**src/rtl/control_sequencer.sv**
```systemverilog
// control_sequencer: hardwired fetch/decode/execute control FSM driving every datapath strobe.
// Optional build macro CTRL_SINGLE_STEP_EN adds a step input that holds the FSM in T0 until step=1.
module control_sequencer #(
    parameter int IR_W     = 32,
    parameter int OP_W     = 5,
    parameter int ALUSEL_W = 4
) (
    input  logic                clk,
    input  logic                clr,
    input  logic [IR_W-1:0]     IR,
    input  logic                CON,
    input  logic                stop,
`ifdef CTRL_SINGLE_STEP_EN
    input  logic                step,
`endif
    output logic                Gra, Grb, Grc, Rin, Rout, BAout, Cout,
    output logic                PCout, PCin, IncPC, MARin, MDRin, MDRread, MDRout, memWrite,
    output logic                Yin, Zin, ZLowout, ZHighout, HIin, HIout, LOin, LOout,
    output logic                IRin, conIn, InPortout, outPortin,
    output logic [ALUSEL_W-1:0] ALUselect,
    output logic                run,
    output logic [2:0]          tstep
);

    localparam logic [3:0] S_RST = 4'd0, S_T0 = 4'd1, S_T1 = 4'd2, S_T2 = 4'd3, S_T3 = 4'd4,
                           S_T4 = 4'd5, S_T5 = 4'd6, S_T6 = 4'd7, S_T7 = 4'd8, S_HALT = 4'd9;

    localparam logic [OP_W-1:0] OP_LD   = 'h00, OP_LDI  = 'h01, OP_ST   = 'h02, OP_ADD  = 'h03,
                                OP_SUB  = 'h04, OP_AND  = 'h05, OP_OR   = 'h06, OP_SHR  = 'h07,
                                OP_SHRA = 'h08, OP_SHL  = 'h09, OP_ROR  = 'h0A, OP_ROL  = 'h0B,
                                OP_ADDI = 'h0C, OP_ANDI = 'h0D, OP_ORI  = 'h0E, OP_MUL  = 'h0F,
                                OP_DIV  = 'h10, OP_NEG  = 'h11, OP_NOT  = 'h12, OP_BR   = 'h13,
                                OP_JR   = 'h14, OP_JAL  = 'h15, OP_IN   = 'h16, OP_OUT  = 'h17,
                                OP_MFHI = 'h18, OP_MFLO = 'h19, OP_HALT = 'h1B;

    logic [3:0]          state, state_nxt;
    logic [OP_W-1:0]     op;
    logic [IR_W-OP_W-1:0] ir_unused;
    logic [2:0]          t, last_t;
    logic [ALUSEL_W-1:0] alu;
    logic                in_t, in_exec, step_go;
    logic                is_r, is_imm, is_md, is_un, is_mem;

    assign op        = IR[IR_W-1 -: OP_W];
    assign ir_unused = IR[IR_W-OP_W-1:0];
    assign in_t      = (state >= S_T0) && (state <= S_T7);
    assign in_exec   = (state >= S_T3) && (state <= S_T7);
    assign t         = 3'(state - 4'd1);

`ifdef CTRL_SINGLE_STEP_EN
    assign step_go = step;
`else
    assign step_go = 1'b1;
`endif

    assign is_r   = (op >= OP_ADD)  && (op <= OP_ROL);
    assign is_imm = (op >= OP_ADDI) && (op <= OP_ORI);
    assign is_md  = (op == OP_MUL)  || (op == OP_DIV);
    assign is_un  = (op == OP_NEG)  || (op == OP_NOT);
    assign is_mem = (op == OP_LD)   || (op == OP_LDI) || (op == OP_ST);

    always_comb begin
        alu = '0;
        case (op)
            OP_ADD, OP_ADDI: alu = ALUSEL_W'(0);
            OP_SUB:          alu = ALUSEL_W'(1);
            OP_AND, OP_ANDI: alu = ALUSEL_W'(2);
            OP_OR,  OP_ORI:  alu = ALUSEL_W'(3);
            OP_SHR:          alu = ALUSEL_W'(4);
            OP_SHRA:         alu = ALUSEL_W'(5);
            OP_SHL:          alu = ALUSEL_W'(6);
            OP_ROR:          alu = ALUSEL_W'(7);
            OP_ROL:          alu = ALUSEL_W'(8);
            OP_MUL:          alu = ALUSEL_W'(9);
            OP_DIV:          alu = ALUSEL_W'(10);
            OP_NEG:          alu = ALUSEL_W'(11);
            OP_NOT:          alu = ALUSEL_W'(12);
            default:         alu = '0;
        endcase
    end

    // Final T-step of each instruction class; nop/undefined/single-step classes end at T3.
    always_comb begin
        last_t = 3'd3;
        if (op == OP_LD || op == OP_ST)             last_t = 3'd7;
        else if (op == OP_LDI || is_r || is_imm)    last_t = 3'd5;
        else if (is_md || op == OP_BR)              last_t = 3'd6;
        else if (is_un || op == OP_JAL)             last_t = 3'd4;
    end

    always_comb begin
        state_nxt = state;
        case (state)
            S_RST:  state_nxt = stop ? S_HALT : S_T0;
            S_HALT: state_nxt = S_HALT;
            S_T0, S_T1, S_T2, S_T3, S_T4, S_T5, S_T6, S_T7: begin
                if (state == S_T0 && !step_go)          state_nxt = S_T0;
                else if (state == S_T3 && op == OP_HALT) state_nxt = S_HALT;
                else if (t >= last_t)                   state_nxt = stop ? S_HALT : S_T0;
                else                                    state_nxt = 4'(state + 4'd1);
            end
            default: state_nxt = S_RST;
        endcase
    end

    always_ff @(posedge clk or negedge clr) begin
        if (!clr) state <= S_RST;
        else      state <= state_nxt;
    end

    always_comb begin
        {Gra, Grb, Grc, Rin, Rout, BAout, Cout} = '0;
        {PCout, PCin, IncPC, MARin, MDRin, MDRread, MDRout, memWrite} = '0;
        {Yin, Zin, ZLowout, ZHighout, HIin, HIout, LOin, LOout} = '0;
        {IRin, conIn, InPortout, outPortin} = '0;
        ALUselect = '0;
        run       = in_t;
        tstep     = in_t ? t : 3'd0;

        if (state == S_T0 && step_go) begin
            PCout = 1'b1; MARin = 1'b1; IncPC = 1'b1;
        end else if (state == S_T1) begin
            MDRread = 1'b1; MDRin = 1'b1;
        end else if (state == S_T2) begin
            MDRout = 1'b1; IRin = 1'b1;
        end else if (in_exec) begin
            if (is_r || is_imm) begin
                case (t)
                    3'd3: begin Grb = 1'b1; Rout = 1'b1; Yin = 1'b1; end
                    3'd4: begin Grc = is_r; Rout = is_r; Cout = is_imm; ALUselect = alu; Zin = 1'b1; end
                    3'd5: begin ZLowout = 1'b1; Gra = 1'b1; Rin = 1'b1; end
                    default: ;
                endcase
            end else if (is_md) begin
                case (t)
                    3'd3: begin Gra = 1'b1; Rout = 1'b1; Yin = 1'b1; end
                    3'd4: begin Grb = 1'b1; Rout = 1'b1; ALUselect = alu; Zin = 1'b1; end
                    3'd5: begin ZLowout = 1'b1; LOin = 1'b1; end
                    3'd6: begin ZHighout = 1'b1; HIin = 1'b1; end
                    default: ;
                endcase
            end else if (is_un) begin
                case (t)
                    3'd3: begin Grb = 1'b1; Rout = 1'b1; ALUselect = alu; Zin = 1'b1; end
                    3'd4: begin ZLowout = 1'b1; Gra = 1'b1; Rin = 1'b1; end
                    default: ;
                endcase
            end else if (is_mem) begin
                // Address is always base + C; the ALU add code is 0 so ALUselect stays at default.
                case (t)
                    3'd3: begin Grb = 1'b1; BAout = 1'b1; Yin = 1'b1; end
                    3'd4: begin Cout = 1'b1; Zin = 1'b1; end
                    3'd5: begin
                        ZLowout = 1'b1;
                        Gra     = (op == OP_LDI);
                        Rin     = (op == OP_LDI);
                        MARin   = (op != OP_LDI);
                    end
                    3'd6: begin
                        MDRin   = 1'b1;
                        MDRread = (op == OP_LD);
                        Gra     = (op == OP_ST);
                        Rout    = (op == OP_ST);
                    end
                    3'd7: begin
                        MDRout   = (op == OP_LD);
                        Gra      = (op == OP_LD);
                        Rin      = (op == OP_LD);
                        memWrite = (op == OP_ST);
                    end
                    default: ;
                endcase
            end else if (op == OP_BR) begin
                case (t)
                    3'd3: begin Gra = 1'b1; Rout = 1'b1; conIn = 1'b1; end
                    3'd4: begin PCout = 1'b1; Yin = 1'b1; end
                    3'd5: begin Cout = 1'b1; Zin = 1'b1; end
                    3'd6: begin ZLowout = CON; PCin = CON; end
                    default: ;
                endcase
            end else if (op == OP_JAL) begin
                case (t)
                    3'd3: begin PCout = 1'b1; Grb = 1'b1; Rin = 1'b1; end
                    3'd4: begin Gra = 1'b1; Rout = 1'b1; PCin = 1'b1; end
                    default: ;
                endcase
            end else if (t == 3'd3) begin
                case (op)
                    OP_JR:   begin Gra = 1'b1; Rout = 1'b1; PCin = 1'b1; end
                    OP_IN:   begin InPortout = 1'b1; Gra = 1'b1; Rin = 1'b1; end
                    OP_OUT:  begin Gra = 1'b1; Rout = 1'b1; outPortin = 1'b1; end
                    OP_MFHI: begin HIout = 1'b1; Gra = 1'b1; Rin = 1'b1; end
                    OP_MFLO: begin LOout = 1'b1; Gra = 1'b1; Rin = 1'b1; end
                    default: ;
                endcase
            end
        end
    end

endmodule

```
**config.mk**
```make
export PLATFORM = ihp-sg13g2
export DESIGN_NAME = control_sequencer
export DESIGN_NICKNAME = d
export VERILOG_FILES = /design/src/rtl/control_sequencer.sv
export SDC_FILE = /design/constraint.sdc
export NUM_CORES = 1
export LEC_CHECK = 0
export BUFFER_PORTS_ARGS = -buffer_cell sg13g2_buf_2
export CORE_ASPECT_RATIO = 0.5
export CORE_MARGIN = 35
export CORE_UTILIZATION = 28
export DETAILED_ROUTE_END_ITERATION = 7
export GPL_TIMING_DRIVEN = 0
export PLACE_DENSITY = 0.52
export REMOVE_ABC_BUFFERS = 1
export SYNTH_ARGS = -nofsm -noshare
export SYNTH_HDL_FRONTEND = slang
export SYNTH_SLANG_ARGS = --single-unit
```
**constraint.sdc**
```tcl
create_clock -name clk -period 1.75 [get_ports clk]
set_input_delay 0.175 -clock clk [delete_from_list [all_inputs] [get_ports clk]]
set_output_delay 0.175 -clock clk [all_outputs]
set_load 0.01 [all_outputs]
```
# After elaboration in Yosys (flattened, before gate mapping)

Memory sizes are Yosys's and may differ from the RTL's.
Index checks and enable logic that the tools add are counted.

Register bits after elaboration: 4
Memories: 1
Bits in read-only memories: 128
Logic and storage cells: 324

Memory list:

| memory          | words | bits a word | rd ports | clocked after Yosys merged registers in | wr ports | RTL line | source |
|---|---|---|---|---|---|---|---|
| (no name shown) | 32    | 4           | 1        | 0                                       | 0        | 64       | `case (op)` |

Equal/unequal tests: 29
$lt $le $gt $ge: 8
Muxes and demuxes: 261
Reductions and logical operators: 22
Add/sub/neg operators: 2

Operator list:

| operator            | count |
|---|---|
| $mux 1              | 240 |
| $eq 5x5->1 const B  | 11 |
| $mux 4              | 12 |
| $eq 4x3->1 const B  | 4 |
| $mux 3              | 5 |
| $eq 3x3->1 const B  | 4 |
| $pmux 4 s3          | 1 |
| $le 5x4->1 const B  | 2 |
| $logic_or 1x1->1    | 10 |
| $eq 4x2->1 const B  | 2 |
| $eq 4x4->1 const B  | 2 |
| $reduce_or 8->1     | 1 |
| $eq 5x1->1 const B  | 1 |
| $eq 5x2->1 const B  | 1 |
| $eq 5x4->1 const B  | 1 |
| $ge 5x2->1 const B  | 1 |
| $ge 5x4->1 const B  | 1 |
| $logic_and 1x1->1   | 5 |
| $logic_not 5->1     | 1 |
| $ne 5x1->1 const B  | 1 |
| $reduce_or 5->1     | 1 |
| $add 4x1->4 const B | 1 |
| $eq 4x1->1 const B  | 1 |
| $ge 4x1->1 const B  | 1 |
| 10 further kinds    | 12 |

# Logic depth before layout (Yosys ltp)

Gate-level depths: netlist of the first run.

Word-level depth: 14
Depth in mapped cells: 8

# Least setup slack after synthesis of the first run

OpenSTA, ideal clock, no wires.

Path type: flip-flop to output port
Start: reg state[0]
End: out ZHighout
Stages on the path, launching flop included: 7
Path slack: 0.536 ns
Data arrival time: 1.039 ns
Path through: dfrbpq_1 buf_2 buf_1 buf_1 nand2_1 nor3_1 buf_1

Cells in the longest elaborated chain, start to end: 9
Elaborated cells between the ends (all ways): 15
Those cells by class: add/sub (1); order compare (2); eq/ne (4); mux (7); reduce/logical (1)

RTL lines:

| element                | RTL line | source |
|---|---|---|
| start, declared        | 36       | `logic [3:0] state, state_nxt;` |
| start signal, assigned | 108      | `else state <= state_nxt;` |
| $sub 3x1->3            | 48       | `assign t = 3'(state - 4'd1);` |
| $eq 3x3->1             | -        |  |
| $mux 1 (6 in series)   | -        |  |
| $mux 1 *               | -        |  |
| end, declared          | 18       | `output logic Yin, Zin, ZLowout, ZHighout, HIin, HIout, LOin, LOout,` |

Every way passes the cells marked *; elsewhere a longest branch is shown, timed or not.

# Worst setup path after layout of the first run

Start: reg state[2]
End: out ALUselect[0]

Cells in the longest elaborated chain, start to end: 10
Elaborated cells between the ends (all ways): 18
Those cells by class: add/sub (1); order compare (2); eq/ne (5); mux (9); reduce/logical (1)

RTL lines:

| element       | RTL line | source |
|---|---|---|
| $sub 3x1->3   | 48       |  |
| $eq 3x2->1    | 143      | `case (t)` |
| $mux 4        | 143      |  |
| $mux 4        | 142      | `end else if (is_un) begin` |
| $mux 4        | 134      | `end else if (is_md) begin` |
| $mux 4        | 127      | `if (is_r \|\| is_imm) begin` |
| $mux 4        | 126      | `end else if (in_exec) begin` |
| $mux 4        | 124      | `end else if (state == S_T2) begin` |
| $mux 4        | 122      | `end else if (state == S_T1) begin` |
| $mux 4 *      | 120      | `if (state == S_T0 && step_go) begin` |
| end, declared | 20       | `output logic [ALUSEL_W-1:0] ALUselect,` |

Marks and branches as above.

==> run metrics, run 1 <==
initial antenna violation count 0; number of synthesized register bits 4; max-fanout violation count 0; post-detailed-route count of antenna-violating nets 0; largest registers state: 4 flops; CTS buffer count 3; CP startpoint kind flop; io pins 71; most used flip-flop cell after synthesis dfrbpq_1; filler cell count 565; Multi-input gate area 1874 um^2; row count 16; setup ws final 0.09739 ns; maxcap violations 0; Final min period 1.653 ns; Critical Path RT 1.57 ns; die area 27,000 um^2; CTS root buf buf_4; status finished, final reports clean; Final Util 0.3576; synth top area cells a21oi_1, nor2_1, nor3_1; Clock Latency Late Sink 0.15 ns; layout overhead on the synthesized area 18.48%; Crit-path slowest cell dfrbpq_2; RSZ-0062 raised after global routing yes; vias in the first global route 1,830; Post-Syn Area 2366 um^2; first-pass GRT wire length 12.32 mm; Place WS -0.1082 ns; reg-to-reg slack, setup 0.35 ns; Commonest cells post-synth nor2_1, a21oi_1, nor3_1; Rel. slew slack 0.9064; Final GP Congestion 0.4705; final hold vios 0; Distinct cells, synth 33; core footprint 7838 um^2; Crit Path Max Fanout 8; Design Area, Final 2803 um^2; top-count cell post-synth nor2_1; Initial Util 0.3019; CP endpoint kind output pin; ANT cells 0; sequential fraction of the synthesis area 0.08283; largest net degree at the start of global routing 9; share of cells above drive strength 1 0.2215; Slew Limit Fails 0; Bufs and invs on worst path 4; PwrDens 432.2 nW/um^2; total number of vias 1,866; Routed WL per cell 29.21 um; critical path class reg -> out; Cells after DPL 287; Post-Syn Instances 236; fmax 605.1 MHz; post-route insts no fill 289; # Taps 0; Synth Warn # 1; P_leak 319.7 nW; worst-path cell chain buf_2 > buf_1 > inv_1 > nor2_1 > nand2_1 > nor3_1 > or2_1 > buf_2; die height 135 um; Worst Max-Slew Pin Slew 0.2347 ns; Worst Skew 0.002111 ns; Max stage delay on crit path 0.24 ns; clk buf depth 2; Worst Setup SP state[2]$_DFF_PN0_; Syn Area/Cell 10.03 um^2; family with the most delay on the worst path buffers and inverters; number of port buffers 43; Sink Count 4; Register Area 197.8 um^2; peak supply drop 2.966 mV; Layout Nets 327; Final setup viols 0; post-DR vias/cell 6.457; Final Cycle Share 0.9443; max reg flops 4; Worst-path clk slew 0.03 ns; CP most frequent cell buf_2; GRT Overall Usage 0.03929; placed wire-length estimate 7.132 mm; H-tree Lvls 1; Biggest register state; HP Class in -> async; cell taking the most area after synthesis a21oi_1; post-synth top area share 0.1074; total congestion overflow 0; Placed Area 2731 um^2; worst r2r src state[2]$_DFF_PN0_; Routed Wire Length 8.443 mm; 1st-iter DRT viols 107; First-pass DRT Iterations 4; Worst EP arrival 1.48 ns; TritonCTS clock tree built; DIE WIDTH 200 um; total negative slack 0 ns; DR DRC count 0
==> placed cells by master, fill, tap and decap left out, types with 10 or more instances in the layout <==
cell and count:
buf_2 50, a21oi_1 27, o21ai_1 14, buf_1 22
nand2_1 20, inv_1 11, nor3_1 22, nor2_1 30
and2_1 10
==> final timing paths <==
kind / end / cells after the start
worst max-delay path: ALUselect[0] / 8
max in group asynchronous: state[0]$_DFF_PN0_ / 1
worst min-delay path: state[1]$_DFF_PN0_ / 1
worst max register to register: state[3]$_DFF_PN0_ / 8
min in group clk: state[3]$_DFF_PN0_ / 4
worst min register to register: state[2]$_DFF_PN0_ / 3
==> metal layers <==
metal / wire length (um) / share of wire / GRT usage
Metal2: 4621 / 0.55 / 0.1042
Metal3: 3483 / 0.41 / 0.05794
Metal4: 338 / 0.040 / 0.0003286
Metal5: 0 / 0 / 0
==> cell families (layout without fill, tap and decap cells) <==
family                    count (synthesis)  count (layout)  synth area share
buffers and inverters                    34              87            0.1312
muxes                                     1               1          0.007670
xor gates and xnor gates                  5               5           0.03068
AOI/OAI and AO/OA                        58              58            0.2438
DFF                                       4               4           0.08283
and+or+nand+nor                         134             134            0.5039
==> worst reg2reg max path, stage delays in order, from the launching register on <==
cell and delay, ns:
dfrbpq_2 0.24, buf_2 0.15, buf_1 0.17, inv_1 0.15, nor2_1 0.13, nand3_1 0.21
inv_1 0.07, a21oi_1 0.09, a21oi_2 0.07
==> power by group <==
part / internal [mW] / switching [mW]
logic: 0.339 / 0.566
registers: 0.187 / 0.0327
clock network: 0.0621 / 0.0244
==> area by class of cell <==
class	instances	share of cell area
sequential	4	0.07055
timing repair buffer	73	0.2239
inverter	11	0.02136
multi-input combinational	198	0.6686
clock buffer	3	0.01553
==> metrics by stage <==
stage / power, mW / hold slack [ns]
after floorplan: 0.7159 / 0.2720
after global placement: 1.018 / 0.3750
after detailed placement: 1.102 / 0.3735
after CTS: 1.205 / 0.2133
after global routing: 1.309 / 0.2134
final: 1.212 / 0.2148
==> what timing repair did <==
| action | in CTS | in global routing |
|---|---|---|
| setup endpoints to repair | 15 | 23 |
| pin swaps | 1 | 0 |
| setup buffers | 1 | 0 |
| hold buffers | 0 | 0 |
| gates resized for setup | 6 | 8 |
Note: power is estimated with default switching activity, not from simulation.
==> run 2: changes to the inputs <==
--- a/config.mk
+++ b/config.mk
@@ -6,12 +6,15 @@
 export NUM_CORES = 1
 export LEC_CHECK = 0
 export BUFFER_PORTS_ARGS = -buffer_cell sg13g2_buf_2
+export CELL_PAD_IN_SITES_DETAIL_PLACEMENT = 0
+export CELL_PAD_IN_SITES_GLOBAL_PLACEMENT = 2
 export CORE_ASPECT_RATIO = 0.5
 export CORE_MARGIN = 35
 export CORE_UTILIZATION = 28
+export CTS_CLUSTER_SIZE = 8
 export DETAILED_ROUTE_END_ITERATION = 7
 export GPL_TIMING_DRIVEN = 0
-export PLACE_DENSITY = 0.52
+export PLACE_DENSITY = 0.9
 export REMOVE_ABC_BUFFERS = 1
 export SYNTH_ARGS = -nofsm -noshare
 export SYNTH_HDL_FRONTEND = slang
==> run 2 against run 1 <==
  * Die area stayed put
  * Wire length is 1.3% lower
  * Worst setup slack better by 0.013 ns
  * Design area is 0.19% lower
  * Clock power is 4.0% lower
  * Via count is 1.1% lower
  * Register-to-register slack better by 0.11 ns
  * Count of clock-buffer cells in the layout stayed put
  * Critical path depth is 2 higher
  * Non-clock buffer count is 1 higher
  * Critical path type is now in -> out
  * Critical endpoint is now Gra
  * Largest power group unchanged
==> run metrics, run 2 (synthesis results as in run 1) <==
fmax 610.0 MHz; peak supply drop 5.116 mV; Biggest register state; Final Cycle Share 0.9368; Routed WL per cell 28.75 um; total congestion overflow 0; PwrDens 426.9 nW/um^2; Worst Max-Slew Pin Slew 0.2343 ns; # Taps 0; Clock Latency Late Sink 0.15 ns; largest net degree at the start of global routing 9; Critical Path RT 1.57 ns; TritonCTS clock tree built; Final GP Congestion 0.4859; GRT Overall Usage 0.03896; DR DRC count 0; RSZ-0062 raised after global routing no; maxcap violations 0; final hold vios 0; most frequent cells in the layout buf_2, nor2_1, a21oi_1; max reg flops 4; routed length on Metal3 3.426 mm; Max stage delay on crit path 0.20 ns; Slew Limit Fails 0; worst hold margin 0.2201 ns; number of port buffers 43; Metal2 WL 4.450 mm; Placed Area 2723 um^2; First-pass DRT Iterations 4; Design Area, Final 2798 um^2; Worst Skew 0.00004172 ns; layout overhead on the synthesized area 18.25%; share of cells above drive strength 1 0.2069; status finished, final reports clean; CTS root buf buf_4; total negative slack 0 ns; core footprint 7838 um^2; P_leak 316.9 nW; die height 135 um; worst r2r src state[1]$_DFF_PN0_; Rel. slew slack 0.9066; Worst EP arrival 1.46 ns; Worst-path clk slew 0.03 ns; most common cell after layout, fill and taps aside buf_2; vias in the first global route 1,782; CP endpoint kind output pin; row count 16; Sink Count 4; total number of vias 1,845; critical path class in -> out; Final min period 1.639 ns; CTS buffer count 3; die area 27,000 um^2; initial antenna violation count 0; io pins 71; DIE WIDTH 200 um; Worst Setup SP IR[30]; Crit Path Max Fanout 8; H-tree Lvls 1; HP Class in -> async; # hold bufs at CTS 0; Routed Wire Length 8.337 mm; Layout Nets 328; first-pass GRT wire length 12.23 mm; largest registers state: 4 flops; 1st-iter DRT viols 96; family with the most delay on the worst path simple AND/OR/NAND/NOR gates; Crit-path slowest cell and2_2; worst-path cell chain buf_2 > buf_1 > buf_1 > nor2_2 > and2_2 > a21oi_1 > nor3_1 > nor2b_1 > a21oi_1 > buf_2; filler cell count 568; Bufs and invs on worst path 4; post-DR vias/cell 6.362; post-detailed-route count of antenna-violating nets 0; Final setup viols 0; CP startpoint kind input port; ANT cells 0; placed wire-length estimate 7.104 mm; max-fanout violation count 0; clk buf depth 2; Initial Util 0.3019; Metal4 WL 396 um
run 2: stage by stage:
| step | util | setup slack (ns) | std cells | power (mW) |
|---|---|---|---|---|
| finish | 0.3569 | 0.1105 | 290 | 1.195 |
| global route | 0.3569 | 0.009513 | 290 | 1.296 |
| CTS | 0.3535 | 0.004773 | 289 | 1.187 |
| detailed placement | 0.3475 | -0.05135 | 286 | 1.098 |
| global placement | 0.3197 | 0.05639 | 256 | 1.016 |
| floorplan | - | 0.5079 | 213 | 0.7159 |
run 2: path summary, 6_finish.rpt:
| kind | end | slack (ns) | cells after the start |
|---|---|---|---|
| min in group clk | state[3]$_DFF_PN0_ | 0.32 | 4 |
| worst min register to register | state[1]$_DFF_PN0_ | 0.41 | 3 |
| worst max register to register | state[3]$_DFF_PN0_ | 0.46 | 7 |
| max in group asynchronous | state[3]$_DFF_PN0_ | 1.51 | 1 |
| worst max-delay path | Gra | 0.11 | 10 |
| worst min-delay path | state[1]$_DFF_PN0_ | 0.22 | 1 |
run 2: final cells by class:
cell class | instances | area [um^2] | share of cell area
sequential | 4 | 196.0 | 0.07004
inverter | 11 | 59.88 | 0.02140
multi-input combinational | 198 | 1872 | 0.6693
clock buffer | 3 | 43.55 | 0.01556
timing repair buffer | 74 | 626.0 | 0.2237
run 2: worst register-to-register path, stage delays in order, from the launching register on:
cell and delay [ns]:
dfrbpq_1 0.18, buf_1 0.15, buf_2 0.16, nor3_1 0.18, a221oi_1 0.08, o21ai_1 0.13, mux2_1 0.22, a21oi_2 0.07
run 2: timing repair:
item	4_1_cts	5_1_grt
setup endpoints to repair	6	11
hold endpoints to repair	0	0
resized for setup	2	7
pin swaps	0	1
setup buffers	0	1
run 2: layer usage:
metal   GRT usage  part of all wire
Metal5          0            0.0077
Metal3    0.05845              0.41
Metal2     0.1024              0.53
Metal4          0             0.047
run 2: power breakdown:
group | internal, mW | switching, mW | total [mW]
Sequential | 0.185 | 0.0162 | 0.201
Combinational | 0.334 | 0.576 | 0.910
Clock | 0.0621 | 0.0210 | 0.0833
Total | 0.581 | 0.613 | 1.19
==> run 3: changes to the inputs <==
--- a/config.mk
+++ b/config.mk
@@ -5,16 +5,16 @@
 export SDC_FILE = /design/constraint.sdc
 export NUM_CORES = 1
 export LEC_CHECK = 0
+export ABC_AREA = 1
 export BUFFER_PORTS_ARGS = -buffer_cell sg13g2_buf_2
 export CELL_PAD_IN_SITES_DETAIL_PLACEMENT = 0
 export CELL_PAD_IN_SITES_GLOBAL_PLACEMENT = 2
-export CORE_ASPECT_RATIO = 0.5
 export CORE_MARGIN = 35
-export CORE_UTILIZATION = 28
+export CORE_UTILIZATION = 24
 export CTS_CLUSTER_SIZE = 8
 export DETAILED_ROUTE_END_ITERATION = 7
 export GPL_TIMING_DRIVEN = 0
-export PLACE_DENSITY = 0.9
+export PLACE_DENSITY = 0.89
 export REMOVE_ABC_BUFFERS = 1
 export SYNTH_ARGS = -nofsm -noshare
 export SYNTH_HDL_FRONTEND = slang
==> run 3 against run 2 <==
  * Die area down 8.8%
  * Highest routed layer is now Metal4
  * Area after synthesis fell by 23%
  * Via count down 24%
  * Count of clock-buffer cells in the layout stayed put
  * First-iteration DRC count is 61% lower
==> run metrics, run 3 <==
Final GP Congestion 0.5119; DR DRC count 0; layout overhead on the synthesized area 24.20%; largest net degree at the start of global routing 9; CP endpoint Gra; CTS buffer count 3; max-fanout violation count 0; max reg flops 4; Final min period 1.618 ns; sequential fraction of the synthesis area 0.1080; Distinct cells, synth 22; post-detailed-route count of antenna-violating nets 0; Worst Max-Slew Pin Slew 0.2441 ns; row count 22; Routed WL per cell 25.50 um; Place WS 0.1527 ns; maxcap violations 0; peak supply drop 7.847 mV; Metal4 WL 37 um; HP Class in -> async; number of synthesized register bits 4; status finished, final reports clean; Final setup viols 0; share of cells above drive strength 1 0.2683; post-synth top area share 0.1680; Sink Count 4; Layout Nets 284; clk buf depth 2; PwrDens 472.0 nW/um^2; Design Area, Final 2253 um^2; Slew Limit Fails 0; first-pass GRT wire length 9.158 mm; Critical Path RT 1.57 ns; Worst-path clk slew 0.03 ns; post-DR vias/cell 5.724; filler cell count 557; total congestion overflow 0; most common cell after layout, fill and taps aside buf_2; # hold bufs at CTS 0; First-pass DRT Iterations 4; cell taking the most area after synthesis nor2_1; CP startpoint kind flop; initial antenna violation count 0; Worst EP arrival 1.44 ns; TritonCTS clock tree built; Final Cycle Share 0.9246; placed wire-length estimate 5.589 mm; Placed Area 2188 um^2; 1st-iter DRT viols 37; Post-Syn Area 1814 um^2; synth top area cells nor2_1, nand2_1, dfrbpq_1; Post-CTS Setup Bufs 0; Commonest cells post-synth nor2_1, nand2_1, inv_1; worst r2r src state[0]$_DFF_PN0_; critical path class reg -> out; DIE WIDTH 157.0 um; CP endpoint kind output pin; ANT cells 0; die height 157.0 um; number of port buffers 43; Synth Warn # 1; Rel. slew slack 0.9026; most used flip-flop cell after synthesis dfrbpq_1; worst reg2reg path depth 11; Syn Area/Cell 9.072 um^2; P_leak 309.0 nW; Biggest register state; Worst Skew 0.0003877 ns; vias in the first global route 1,487; Metal2 WL 3.013 mm; io pins 71; Post-Syn Instances 200; total negative slack 0 ns; most frequent cells in the layout buf_2, nor2_1, nand2_1; final hold vios 0; Worst Setup SP state[0]$_DFF_PN0_; H-tree Lvls 1; # Taps 0; top routing layer used Metal4; Initial Util 0.2511; total number of vias 1,408; Crit Path Max Fanout 6; largest registers state: 4 flops; CTS root buf buf_4; Clock Latency Late Sink 0.15 ns; Cells after DPL 243; setup ws final 0.1319 ns; die area 24,630 um^2; CTS resizes 1; Routed Wire Length 6.272 mm; GRT Overall Usage 0.03283; top-count cell post-synth nor2_1; fmax 618.0 MHz; core footprint 7225 um^2; routed length on Metal3 3.222 mm; post-route insts no fill 246; reg-to-reg slack, setup 0.52 ns; reg2reg end state[3]$_DFF_PN0_
[run 3: cell count changes in the layout (fill, tap and decap cells not counted), sizes merged, moves of 9 or more]
| cell | previous run | this run |
|---|---|---|
| buf | 77 | 49 |
| inv | 11 | 35 |
| nand2 | 21 | 43 |
| a21oi | 29 | 12 |
| nand3 | 5 | 18 |
| and2 | 11 | 0 |
| nor2 | 34 | 43 |
[run 3: cell type report]
| type | instances | area, um^2 | area share |
|---|---|---|---|
| Clock buffer | 3 | 43.55 | 0.01932 |
| Inverter | 35 | 196.0 | 0.08696 |
| Multi-Input combinational cell | 158 | 1403 | 0.6224 |
| Sequential cell | 4 | 197.8 | 0.08776 |
| Timing Repair Buffer | 46 | 413.7 | 0.1836 |
[run 3: critical path, stage by stage, from the launching register on]
cell and delay, ns:
dfrbpq_1 0.23, nor2_2 0.11, inv_1 0.09, nor2_2 0.12, inv_1 0.14, nor2_1 0.10
a22oi_1 0.11, o21ai_1 0.10, nor3_1 0.07, a21oi_1 0.10, buf_2 0.11
[run 3: worst min-delay path by stage]
stage / cells past startpoint / to
global placement: 1 / state[2]$_DFF_PN0_
detailed placement: 1 / state[1]$_DFF_PN0_
finish: 1 / state[1]$_DFF_PN0_
global route: 1 / state[1]$_DFF_PN0_
floorplan: 0 / state[0]$_DFF_PN0_
CTS: 1 / state[2]$_DFF_PN0_
[run 3: kinds of logic after synthesis]
| family | synth area share |
|---|---|
| compound gates | 0.1619 |
| xor+xnor | 0.01600 |
| buf+inv | 0.1290 |
| flops | 0.1080 |
| simple gates | 0.5850 |
[run 3: stage by stage]
step | util | total power, mW | hold WS [ns]
2_1_floorplan | - | 0.6678 | 0.2720
3_3_place_gp | 0.2998 | 0.9435 | 0.3759
3_5_place_dp | 0.3029 | 0.9561 | 0.3772
4_1_cts | 0.3094 | 1.050 | 0.2187
5_1_grt | 0.3119 | 1.163 | 0.2181
6_report | 0.3119 | 1.064 | 0.2217
[run 3: per-layer routing]
layer	vias to the layer above	global-route usage
Metal5	-	0
Metal4	0	0
Metal3	9	0.06201
Metal2	656	0.06987
Metal1	743	-
[run 3: power by group]
part           total (mW)  switching, mW  internal (mW)
combinational       0.734          0.477          0.257
clock              0.0856         0.0232         0.0621
sequential          0.244         0.0505          0.193
total                1.06          0.551          0.512
